===== src/rtl/tl_line_master.sv =====
// tl_line_master: TileLink-UH initiator for one cache line per command.
// A read becomes a single-beat Get; a write becomes a multi-beat PutFullData.
// The channel-D reply is collected into rsp_rdata with denied/error status.
// Only one transaction is outstanding at a time.
module tl_line_master #(
  parameter int LINE_W    = 256,
  parameter int LINE_LOG2 = 5,
  parameter int SOURCE_ID = 0
) (
  input  logic              clk,
  input  logic              rst,
  input  logic              cmd_valid,
  output logic              cmd_ready,
  input  logic              cmd_wr,
  input  logic [31:0]       cmd_addr,
  input  logic [LINE_W-1:0] cmd_wdata,
  output logic              rsp_valid,
  input  logic              rsp_ready,
  output logic [LINE_W-1:0] rsp_rdata,
  output logic              rsp_denied,
  output logic              rsp_err,
  output logic [2:0]        tlmst_a_opcode,
  output logic [2:0]        tlmst_a_param,
  output logic [7:0]        tlmst_a_size,
  output logic [2:0]        tlmst_a_source,
  output logic [31:0]       tlmst_a_address,
  output logic [15:0]       tlmst_a_mask,
  output logic [127:0]      tlmst_a_data,
  output logic              tlmst_a_corrupt,
  output logic              tlmst_a_valid,
  input  logic              tlmst_a_ready,
  input  logic [2:0]        tlmst_d_opcode,
  input  logic [1:0]        tlmst_d_param,
  input  logic [7:0]        tlmst_d_size,
  input  logic [2:0]        tlmst_d_sink,
  input  logic [2:0]        tlmst_d_source,
  input  logic              tlmst_d_denied,
  input  logic [127:0]      tlmst_d_data,
  input  logic              tlmst_d_corrupt,
  input  logic              tlmst_d_valid,
  output logic              tlmst_d_ready
);

  // state     | meaning
  // S_IDLE    | waiting for a command, cmd_ready high
  // S_A_PUT   | sending PutFullData beats on channel A
  // S_A_GET   | sending the single Get beat on channel A
  // S_D_WAIT  | accepting channel-D beats
  // S_RSP     | holding the response until rsp_ready

  localparam int BEATS = LINE_W / 128;
  localparam int BW    = (BEATS > 1) ? $clog2(BEATS) : 1;
  localparam logic [BW-1:0] LAST_BEAT  = BW'(BEATS - 1);
  localparam logic [31:0]   ALIGN_MASK = (32'd1 << LINE_LOG2) - 32'd1;
  localparam logic [2:0]    SRC        = 3'(SOURCE_ID);

  typedef enum logic [2:0] {S_IDLE, S_A_PUT, S_A_GET, S_D_WAIT, S_RSP} state_t;

  state_t            state;
  logic              wr_q;
  logic [31:0]       addr_q;
  logic [LINE_W-1:0] wdata_q;
  logic [LINE_W-1:0] rdata_q;
  logic [BW-1:0]     beat_q;
  logic              denied_q;
  logic              err_q;
  logic              a_valid_q;
  logic              d_ready_q;
  logic              rsp_valid_q;
  logic              cmd_ready_q;
  logic [2:0]        d_exp_opcode;

  // D fields that carry no meaning for this initiator
  logic unused_d;
  assign unused_d = ^{tlmst_d_param, tlmst_d_size, tlmst_d_sink};

  // AccessAck for a Put, AccessAckData for a Get
  assign d_exp_opcode = wr_q ? 3'd0 : 3'd1;

  // Sequencer: command latch, A beats, D collection, response hold
  always_ff @(posedge clk or negedge rst) begin
    if (!rst) begin
      state       <= S_IDLE;
      wr_q        <= 1'b0;
      addr_q      <= '0;
      wdata_q     <= '0;
      rdata_q     <= '0;
      beat_q      <= '0;
      denied_q    <= 1'b0;
      err_q       <= 1'b0;
      a_valid_q   <= 1'b0;
      d_ready_q   <= 1'b0;
      rsp_valid_q <= 1'b0;
      cmd_ready_q <= 1'b0;
    end else begin
      case (state)
        S_IDLE: begin
          cmd_ready_q <= 1'b1;
          if (cmd_valid && cmd_ready_q) begin
            wr_q        <= cmd_wr;
            addr_q      <= cmd_addr & ~ALIGN_MASK;
            wdata_q     <= cmd_wr ? cmd_wdata : '0;
            rdata_q     <= '0;
            denied_q    <= 1'b0;
            err_q       <= 1'b0;
            beat_q      <= '0;
            cmd_ready_q <= 1'b0;
            a_valid_q   <= 1'b1;
            state       <= cmd_wr ? S_A_PUT : S_A_GET;
          end
        end
        S_A_PUT: begin
          if (tlmst_a_ready) begin
            if (beat_q == LAST_BEAT) begin
              beat_q    <= '0;
              a_valid_q <= 1'b0;
              d_ready_q <= 1'b1;
              state     <= S_D_WAIT;
            end else begin
              beat_q <= beat_q + 1'b1;
            end
          end
        end
        S_A_GET: begin
          if (tlmst_a_ready) begin
            a_valid_q <= 1'b0;
            d_ready_q <= 1'b1;
            state     <= S_D_WAIT;
          end
        end
        S_D_WAIT: begin
          if (tlmst_d_valid) begin
            denied_q <= denied_q | tlmst_d_denied;
            err_q    <= err_q | tlmst_d_corrupt | (tlmst_d_opcode != d_exp_opcode)
                        | (tlmst_d_source != SRC);
            if (!wr_q) rdata_q[beat_q*128 +: 128] <= tlmst_d_data;
            if (wr_q || (beat_q == LAST_BEAT)) begin
              beat_q      <= '0;
              d_ready_q   <= 1'b0;
              rsp_valid_q <= 1'b1;
              state       <= S_RSP;
            end else begin
              beat_q <= beat_q + 1'b1;
            end
          end
        end
        S_RSP: begin
          if (rsp_ready) begin
            rsp_valid_q <= 1'b0;
            cmd_ready_q <= 1'b1;
            state       <= S_IDLE;
          end
        end
        default: state <= S_IDLE;
      endcase
    end
  end

  assign cmd_ready       = cmd_ready_q;
  assign rsp_valid       = rsp_valid_q;
  assign rsp_rdata       = rdata_q;
  assign rsp_denied      = denied_q;
  assign rsp_err         = err_q;
  assign tlmst_a_opcode  = wr_q ? 3'd0 : 3'd4;
  assign tlmst_a_param   = 3'd0;
  assign tlmst_a_size    = 8'(LINE_LOG2);
  assign tlmst_a_source  = SRC;
  assign tlmst_a_address = addr_q;
  assign tlmst_a_mask    = 16'hFFFF;
  assign tlmst_a_data    = wdata_q[beat_q*128 +: 128];
  assign tlmst_a_corrupt = 1'b0;
  assign tlmst_a_valid   = a_valid_q;
  assign tlmst_d_ready   = d_ready_q;

endmodule


===== config.mk =====
export PLATFORM = ihp-sg13g2
export DESIGN_NAME = tl_line_master
export DESIGN_NICKNAME = d
export VERILOG_FILES = /design/src/rtl/tl_line_master.sv
export SDC_FILE = /design/constraint.sdc
export NUM_CORES = 1
export LEC_CHECK = 0
export BUFFER_PORTS_ARGS = -buffer_cell sg13g2_buf_4
export CAP_MARGIN = 25
export CORE_MARGIN = 35
export CORE_UTILIZATION = 45
export CTS_CLUSTER_DIAMETER = 60
export DETAILED_ROUTE_END_ITERATION = 10
export PLACE_DENSITY = 0.73
export RECOVER_POWER = 25
export REMOVE_ABC_BUFFERS = 1
export SYNTH_ARGS = -nofsm -noshare
export SYNTH_HDL_FRONTEND = slang
export SYNTH_SLANG_ARGS = --single-unit

===== constraint.sdc =====
create_clock -name clk -period 3.6 [get_ports clk]
set_input_delay 0 -clock clk [delete_from_list [all_inputs] [get_ports clk]]
set_output_delay 0 -clock clk [all_outputs]
set_load 0.02 [all_outputs]

===== ihp-sg13g2_excerpts/config.mk =====
# From ihp-sg13g2/config.mk (excerpt)
# The design's config.mk overrides what is set with ?=.
export DONT_USE_CELLS += \
sg13g2_lgcp_1 \
sg13g2_sighold \
sg13g2_slgcp_1 \
sg13g2_dfrbp_2
export MIN_ROUTING_LAYER    ?= Metal2
export MAX_ROUTING_LAYER    ?= Metal5

===== ihp-sg13g2_excerpts/tech.lef =====
# From ihp-sg13g2/lef/sg13g2_tech.lef (excerpt)
LAYER Metal2
  TYPE ROUTING ;
  DIRECTION VERTICAL ;
  PITCH 0.48 ;
  WIDTH 0.20 ;
END Metal2
LAYER Metal3
  TYPE ROUTING ;
  DIRECTION HORIZONTAL ;
  PITCH 0.42 ;
  WIDTH 0.20 ;
END Metal3
LAYER Metal4
  TYPE ROUTING ;
  DIRECTION VERTICAL ;
  PITCH 0.48 ;
  WIDTH 0.20 ;
END Metal4
LAYER Metal5
  TYPE ROUTING ;
  DIRECTION HORIZONTAL ;
  PITCH 0.42 ;
  WIDTH 0.20 ;
END Metal5
# From ihp-sg13g2/lef/sg13g2_stdcell.lef (excerpt)
SITE CoreSite
  CLASS CORE ;
  SIZE 0.48 BY 3.78 ;
END CoreSite

===== ihp-sg13g2_excerpts/setRC.tcl =====
# From ihp-sg13g2/setRC.tcl (excerpt)
# kohm/um and pF/um, for estimates until the routed wires are extracted.
set_layer_rc -layer Metal2 -resistance 2.53519E-03 -capacitance 1.69121E-04
set_layer_rc -layer Metal3 -resistance 1.54329E-03 -capacitance 1.82832E-04
set_layer_rc -layer Metal4 -resistance 6.31424E-04 -capacitance 1.66454E-04
set_layer_rc -layer Metal5 -resistance 6.84051E-04 -capacitance 8.57431E-05
set_wire_rc -signal -resistance 2.07259E-03 -capacitance 1.73072E-04
set_wire_rc -clock -resistance 2.48603E-03 -capacitance 1.44812E-04

===== ihp-sg13g2_excerpts/cells.lib =====
/* Excerpt of the cell library that the flow read, with its values unchanged. It holds, for a
   selection of cell families, the type with the most total area after synthesis. Some cells of the
   worst setup path after synthesis are included. Delay tables are given for some arcs of that path.
   Further tables are examples, with their first few index points only. Other cells, attributes and
   tables are omitted. */
/* ihp-sg13g2/lib/sg13g2_stdcell_typ_1p20V_25C.lib */
library (sg13g2_stdcell_typ_1p20V_25C) {
  delay_model : table_lookup;
  capacitive_load_unit (1,pf);
  leakage_power_unit : "1pW";
  time_unit : "1ns";
  voltage_unit : "1V";
  nom_temperature : 25;
  nom_voltage : 1.2;
  operating_conditions (sg13g2_stdcell_typ_1p20V_25C) {
    process : 1;
    temperature : 25;
    voltage : 1.2;
  }
  lu_table_template (TIMING_DELAY_7x7ds1) {
    variable_1 : input_net_transition;
    variable_2 : total_output_net_capacitance;
  }
  power_lut_template (passive_POWER_7x1ds1) {
    variable_1 : input_transition_time;
  }
  cell (sg13g2_a21o_1) {
    area : 12.7008;
    cell_leakage_power : 158.296;
    pin (X) {
      direction : "output";
      function : "((A1*A2)+B1)";
      max_capacitance : 0.3;
    }
    pin (A1) {
      direction : "input";
      capacitance : 0.00271758;
    }
    pin (A2) {
      direction : "input";
      capacitance : 0.00280734;
    }
    pin (B1) {
      direction : "input";
      capacitance : 0.00263163;
    }
  }
  cell (sg13g2_and2_1) {
    area : 9.072;
    cell_leakage_power : 137.61;
    pin (X) {
      direction : "output";
      function : "(A*B)";
      max_capacitance : 0.3;
    }
    pin (A) {
      direction : "input";
      capacitance : 0.00254256;
    }
    pin (B) {
      direction : "input";
      capacitance : 0.00253612;
    }
  }
  cell (sg13g2_buf_4) {
    area : 14.5152;
    pin (X) {
      direction : "output";
      function : "A";
      max_capacitance : 1.2;
      timing () {
        related_pin : "A";
        timing_sense : positive_unate;
        timing_type : combinational;
        cell_fall (TIMING_DELAY_7x7ds1) {
          index_1 ("0.0186, 0.0966, 0.174, 0.3294, 0.6408, 1.263, 2.5074");
          index_2 ("0.001, 0.0936, 0.156, 0.2592, 0.432, 0.72, 1.2");
          values ( \
            "0.0624446, 0.126646, 0.162059, 0.219971, 0.3164, 0.47678, 0.744084", \
            "0.0998451, 0.165055, 0.200625, 0.258456, 0.354944, 0.515315, 0.782426", \
            "0.124525, 0.191821, 0.227359, 0.285247, 0.381483, 0.541902, 0.809068", \
            "0.159644, 0.231784, 0.267445, 0.325087, 0.421314, 0.581694, 0.848629", \
            "0.206049, 0.287523, 0.324136, 0.381138, 0.476863, 0.636349, 0.903047", \
            "0.260422, 0.356317, 0.393672, 0.451581, 0.546171, 0.704788, 0.970741", \
            "0.316414, 0.433542, 0.476436, 0.536923, 0.632485, 0.792146, 1.05667" \
          );
        }
      }
    }
    pin (A) {
      direction : "input";
      capacitance : 0.00370215;
    }
  }
  cell (sg13g2_dfrbpq_1) {
    area : 48.9888;
    cell_leakage_power : 510.516;
    pin (Q) {
      direction : "output";
      function : "IQ";
      max_capacitance : 0.3;
    }
    pin (CLK) {
      direction : "input";
      capacitance : 0.00276968;
      internal_power () {
        rise_power (passive_POWER_7x1ds1) {
          index_1 ("0.0186, 0.0966, 0.174");
          values ( \
            "0.0110468, 0.0106605, 0.0106869" \
          );
        }
      }
    }
    pin (D) {
      direction : "input";
      capacitance : 0.00141962;
    }
    pin (RESET_B) {
      direction : "input";
      capacitance : 0.00508666;
    }
    ff (IQ,IQN) {
      clear : "RESET_B'";
      clocked_on : "CLK";
      next_state : "D";
    }
  }
  cell (sg13g2_o21ai_1) {
    area : 9.072;
    cell_leakage_power : 126.64;
    pin (Y) {
      direction : "output";
      function : "!((A1+A2)*B1)";
      max_capacitance : 0.3;
      timing () {
        related_pin : "A1";
        timing_sense : negative_unate;
        timing_type : combinational;
        cell_rise (TIMING_DELAY_7x7ds1) {
          index_1 ("0.0186, 0.0966, 0.174, 0.3294, 0.6408, 1.263, 2.5074");
          index_2 ("0.001, 0.0234, 0.039, 0.0648, 0.108, 0.18, 0.3");
          values ( \
            "0.0668415, 0.223627, 0.330984, 0.508018, 0.804765, 1.29807, 2.12143", \
            "0.0953483, 0.256032, 0.363672, 0.540956, 0.837477, 1.33134, 2.15476", \
            "0.113884, 0.283765, 0.391799, 0.569293, 0.86581, 1.36012, 2.18272", \
            "0.14018, 0.334521, 0.447091, 0.626565, 0.923634, 1.41808, 2.24234", \
            "0.177062, 0.419033, 0.545726, 0.737104, 1.04045, 1.5361, 2.35958", \
            "0.230108, 0.545586, 0.69841, 0.92049, 1.25197, 1.76604, 2.59242", \
            "0.311662, 0.729801, 0.929623, 1.20332, 1.59581, 2.17108, 3.04503" \
          );
        }
      }
    }
    pin (A1) {
      direction : "input";
      capacitance : 0.00337155;
    }
    pin (A2) {
      direction : "input";
      capacitance : 0.0033406;
    }
    pin (B1) {
      direction : "input";
      capacitance : 0.00320963;
    }
  }
}

# Yosys cells after proc, flatten, opt, wreduce, memory -nomap -nowiden
# Cells that the tools add are included.
totals:
  ff_bits: 550
  output_inout_bits: 456
  wordCells: 98
classes:
  add_sub_neg: 2
  eq_ne: 13
  shift: 3
  n_mux: 45
  bitwise: 4
  reduce_logical: 19
op_table:
  columns: ["cell", "count"]
  rows:
  - ["$mux W256", 4]
  - ["$pmux W256 S2", 1]
  - ["$bwmux W256", 1]
  - ["$shift A128 B34 Y256 const A", 1]
  - ["$shiftx A128 B34 Y256", 1]
  - ["$shiftx A256 B9 Y128", 1]
  - ["$neg A8 Y34", 1]
  - ["$mux W3", 8]
  - ["$mux W1", 22]
  - ["$ne A2 B2 Y1 const B", 8]
  - ["$pmux W3 S5", 1]
  - ["$reduce_and A4 Y1", 3]
  - ["$reduce_bool A3 Y1", 4]
  - ["$pmux W1 S3", 3]
  - ["$pmux W1 S2", 4]
  - ["$reduce_and A7 Y1", 1]
  - ["$eq A3 B2 Y1 const B", 2]
  - ["$reduce_and A6 Y1", 1]
  - ["$reduce_bool A2 Y1", 3]
  - ["$reduce_and A5 Y1", 1]
  - ["$or A1 B1 Y1", 4]
  - ["$reduce_and A2 Y1", 2]
  - ["$eq A3 B1 Y1 const B", 1]
  - ["$eq A3 B3 Y1 const B", 1]
  - ["other kinds (7)", 7]

# Logic depth before layout (Yosys ltp)
depth:
  ltp_word: 6
  depth_mapped: 9
  depth_no_buf: 4

# Worst setup path before layout
# OpenSTA, ideal clock, no wires.
synth_timing:
  path_kind: "reg2reg"
  from: "register state[1]"
  to: "register rdata_q[100] (netlist: rsp_rdata[100])"
  setup_time_ps: 119
  t_arrival_ps: 1138
  required_time_ps: 3481
  slack_ps: 2343
  path_stages_with_launch: 10
  path_buffers: 5
  path_cell_list: "dfrbpq_1 > buf_16 > or2_2 > buf_8 > o21ai_1 > nand3b_1 > buf_4 > buf_16 > buf_16 > a21o_1"
synth_between:
  elab_chain_cells: 3
  word_cells_on_any_way: 8
  classes_between: "eq/ne: 4; mux: 1; reduce/logical: 3"
synth_lines:
  columns: ["element", "line_no", "source"]
  rows:
  - ["start, declared", "59", "state_t state;"]
  - ["start signal, assigned", "109", "state <= cmd_wr ? S_A_PUT : S_A_GET;"]
  - ["$eq A3 B2 Y1 / $logic_not A3 Y1 (equally long branches)", "96", "case (state)"]
  - ["$ne A2 B2 Y1 (no source line) / $reduce_bool A2 Y1 (equally long branches)", null, null]
  - ["$reduce_and A4 Y1 (no source line)", null, null]
  - ["end signal, assigned by index", "136", "if (!wr_q) rdata_q[beat_q*128 +: 128] <= tlmst_d_data;"]
  - ["end, declared", "63", "logic [LINE_W-1:0] rdata_q;"]
# Parallel ways exist; a longest one is shown, timed or not.
# A chain may end at the register's enable or synchronous reset.

# Worst setup path after layout
layout_timing:
  from: "register state[1]"
  to: "register wdata_q[49]"
layout_between:
  elab_chain_cells: 2
layout_lines:
  columns: ["element", "line_no", "source"]
  rows:
  - ["$logic_not A3 Y1", "96", null]
  - ["$reduce_and A2 Y1 (no source line)", null, null]
  - ["end signal, assigned", "102", "wdata_q <= cmd_wr ? cmd_wdata : '0;"]
  - ["end, declared", "62", "logic [LINE_W-1:0] wdata_q;"]
# No other way between the ends.

# The excerpt's cells in the synthesized netlist
synth_cells_by_type:
  columns: ["lib_cell", "count", "total_area_um2"]
  rows:
  - ["dfrbpq_1", 550, 26943.8]
  - ["o21ai_1", 396, 3592.5]
  - ["a21o_1", 259, 3289.5]
  - ["and2_1", 258, 2340.6]
  - ["buf_4", 39, 566.1]
  - ["types not in the excerpt (24)", 895, 8046.8]
  - ["all cells", 2397, 44779.3]

# Worst setup path after synthesis, arc by arc
# OpenSTA, ideal clock, no wires.
synth_path_start:
  path_kind: "reg2reg"
  launch_clk_at_ns: 0.0000
synth_path_arcs:
  columns: ["lib_cell", "arc", "edge_in_out", "input_slew_ns", "fanout", "output_load_pF", "arc_delay_ns", "t_out_ns"]
  rows:
  - ["dfrbpq_1", "CLK->Q", "rise->fall", 0.0000, 1, 0.0168, 0.1839, 0.1839]
  - ["buf_16", "A->X", "fall->fall", 0.0597, 9, 0.0247, 0.0869, 0.2708]
  - ["or2_2", "A->X", "fall->fall", 0.0220, 1, 0.0084, 0.1346, 0.4054]
  - ["buf_8", "A->X", "fall->fall", 0.0411, 5, 0.0152, 0.0788, 0.4842]
  - ["o21ai_1", "A1->Y", "fall->rise", 0.0221, 3, 0.0118, 0.1434, 0.6277]
  - ["nand3b_1", "B->Y", "rise->fall", 0.1533, 1, 0.0036, 0.1111, 0.7388]
  - ["buf_4", "A->X", "fall->fall", 0.0719, 2, 0.0335, 0.1108, 0.8496]
  - ["buf_16", "A->X", "fall->fall", 0.0415, 10, 0.1676, 0.1038, 0.9534]
  - ["buf_16", "A->X", "fall->fall", 0.0474, 10, 0.0276, 0.0816, 1.0349]
  - ["a21o_1", "A2->X", "fall->fall", 0.0221, 1, 0.0014, 0.1032, 1.1381]
synth_capture:
  t_arrival_ns: 1.1381
  required_time_ns: 3.4812
  slack_ns: 2.3430

==> out/metrics.cfg <==
[status]
outcome=finished, violations left
violations=fanout limit

[setup_path]
crit_path_end_kind=register
crit_top_cell=buf_1
path_max_fanout=8
r2r-start=state[1]
criticalPathCategory=register to register
reg2reg_slack_ps=1190
startpoint_type=register
crit_family=buffers and inverters
timing.rr.end=wdata_q[49]
cp_slowest_cell=nor3_1
cp.required_ps=3800
arrival_ps=2620
ff2ff_path_depth=8
path_cells=or2_2 > nor3_1 > buf_1 > buf_1 > buf_1 > nand3_1 > dlygate4sd3_1 > o21ai_1
cpPeakStageDelay_ps=470
crit_buf_inv=4

[clock_network]
ctsResizeCount=0
clockBufferDepth=3
cts_max_level=4
cts_tree=built
cts_buffers=92
clkTransAtPathRegs_ps=20
clock-sinks=550
clkLatencyLatePin_ps=340
clockRootBuffer=buf_16

[placement]
placed_cell_area_um2=56770
gp_congestion=0.6632
place_hpwl_um=120100
io_buffers=843
placed_cells=3400
dp_worst_setup_slack_ps=1455

[timing]
period_share=0.6706
period_needed_ps=2414
drv_fanout=1
whs_ps=116.1
setup_viol=0
worstMarginPinSlew_ps=587.0
slew_headroom=0.7659
fin_ws_ps=1186
fin_skew_ps=7.448
clock.fmax_mhz=414.2
fin_setup_tns_ps=0
finalHoldViolations=0
rsz0062_at_grt=no
drv_slew=0

[hold_path]
hold_depth=4
hp-start=cmd_wr
worstHoldEndpoint=wdata_q[196]
min_path_type=primary input to register

[floorplanning]
std_cell_rows=82
die_area_um2=148600
coreArea_um2=97750
start_util=0.4581
num_io_pins=900
die_x_um=385.5
tap_cells=0
die_y_um=385.5

[grt]
overflow=0
grt_max_degree=17
antenna_found_initial=0
grt_usage=0.1387
first_global_vias=25160
grt_pass1_wl_um=228000

[pwr]
ir_worst_vdd_v=0.01561
p_per_area_nw_per_um2=411.5
p_leak_uw=2.621

[synthesis]
synth.distinct_cells=29
ys_warn_count=1
netlist_top_cells_area=dfrbpq_1 (60%), o21ai_1 (8.0%), a21o_1 (7.3%)
synth_area_um2=44780
synth_seq_area_share=0.6017
synth_top_area_share=0.6017
ys.flop_type=dfrbpq_1
syn-instance-count=2397
yosysMostFrequentCell=dfrbpq_1
avgSynthCellArea_um2=18.68
synthTopCellsByCount=dfrbpq_1 (550), o21ai_1 (396), inv_1 (262)
yosys_register_bits=550
synth_top_area_cell=dfrbpq_1

[detailed_routing]
viasPerCell=6.245
routed-via-count=24660
postRouteAntennaNets=0
routed_wl_um=165000
drt_iter0_drc=1931
firstDrtPassIters=4
drc=0
avgRoutedWirePerCell_um=41.78

[flow_run]
drv_cap=0

[finish]
final_cells=3949
nets=4368
fin_area_um2=67780
drive_gt1_frac=0.2213
diodes=0
area_growth_pct=51.37

==> power by group <==
group          internal (uW)  switching, uW  total [uW]
Combinational           3710           5110        8820
Sequential             12000            946       13000
Clock                   4050           2030        6090
Total                  19800           8090       27900
==> metrics by stage <==
step / utilization / power (uW)
6_report: 0.6935 / 27890
5_1_grt: 0.6935 / 28750
4_1_cts: 0.7003 / 27730
3_5_place_dp: 0.5808 / 21370
3_3_place_gp: 0.5808 / 21150
2_1_floorplan: - / 16600
==> logic make-up (layout without fill, tap and decap cells) <==
group	after synthesis	after routing	synth area share
and+or+nand+nor	667	667	0.1306
AOI/OAI and AO/OA	663	663	0.1554
DFF	550	550	0.6017
buffers and inverters	485	2001	0.09996
muxes	29	29	0.01175
other	2	38	0.0003241
xor gates and xnor gates	1	1	0.0003241
==> metal layers <==
| metal | track usage | up-vias | wire (um) |
|---|---|---|---|
| Metal1 | - | 11370 | - |
| Metal2 | 0.3195 | 12070 | 78100 |
| Metal3 | 0.2342 | 1164 | 77700 |
| Metal4 | 0.007927 | 51 | 8357 |
| Metal5 | 0.001299 | - | 821 |
==> worst min-delay path: cells and delay by family <==
family,cells,cell delay [ps]
and+or+nand+nor,1,110
buffers and inverters,2,250
AOI/OAI and AO/OA,1,50
==> cells in the final DEF, fill, tap and decap left out <==
cell type and n:
a21o_1 259, a21oi_1 6, a22oi_1 2, and2_1 258
buf_1 433, buf_16 98, buf_2 5, buf_4 751
buf_8 5, dfrbpq_1 550, dlygate4sd3_1 430, inv_1 270
inv_2 6, inv_4 3, mux2_1 29, nand2_1 130
nand2_2 2, nand2b_1 4, nand3_1 258, nand3b_1 2
nor2_1 5, nor2b_1 1, nor3_1 2, nor3_2 1
nor4_1 1, nor4_2 1, o21ai_1 396, or2_2 1
or3_2 1, tiehi 18, tielo 20, xor2_1 1
==> how the worst max path moves through the flow <==
| stage | from | endpoint | slack (ps) | cells after the start |
|---|---|---|---|---|
| global placement | state[1] | wdata_q[15] | 1550 | 8 |
| CTS | beat_q | tlmst_a_data[31] | 1230 | 10 |
| finish | state[1] | wdata_q[49] | 1190 | 8 |
| global route | beat_q | tlmst_a_data[31] | 950 | 10 |
| detailed placement | state[1] | wdata_q[143] | 1460 | 8 |
| floorplan | state[0] | tlmst_a_address[10] | -15010 | 3 |
==> flip-flops by register name, indices dropped and copies added, names as in the netlist <==
register and count:
rsp_rdata 256, cmd_ready 1, tlmst_a_address 27, state 3
rsp_denied 1, rsp_valid 1, beat_q 1, wdata_q 256
tlmst_d_ready 1, tlmst_a_valid 1, wr_q 1, rsp_err 1
==> repair_timing <==
item	CTS	global route
hold endpoints to repair	548	0
hold buffers	430	0
setup endpoints to repair	0	0
setup buffers	0	0
==> cell type report <==
cell class	count	area, um^2
fill	3947	29960
sequential	550	26940
timing repair buffer	1620	21130
multi-input combinational	1360	13340
clock buffer	102	4540
inverter	262	1426
tie	38	275.8
clock inverter	17	119.8
Note: power is estimated with default switching activity, not from simulation.
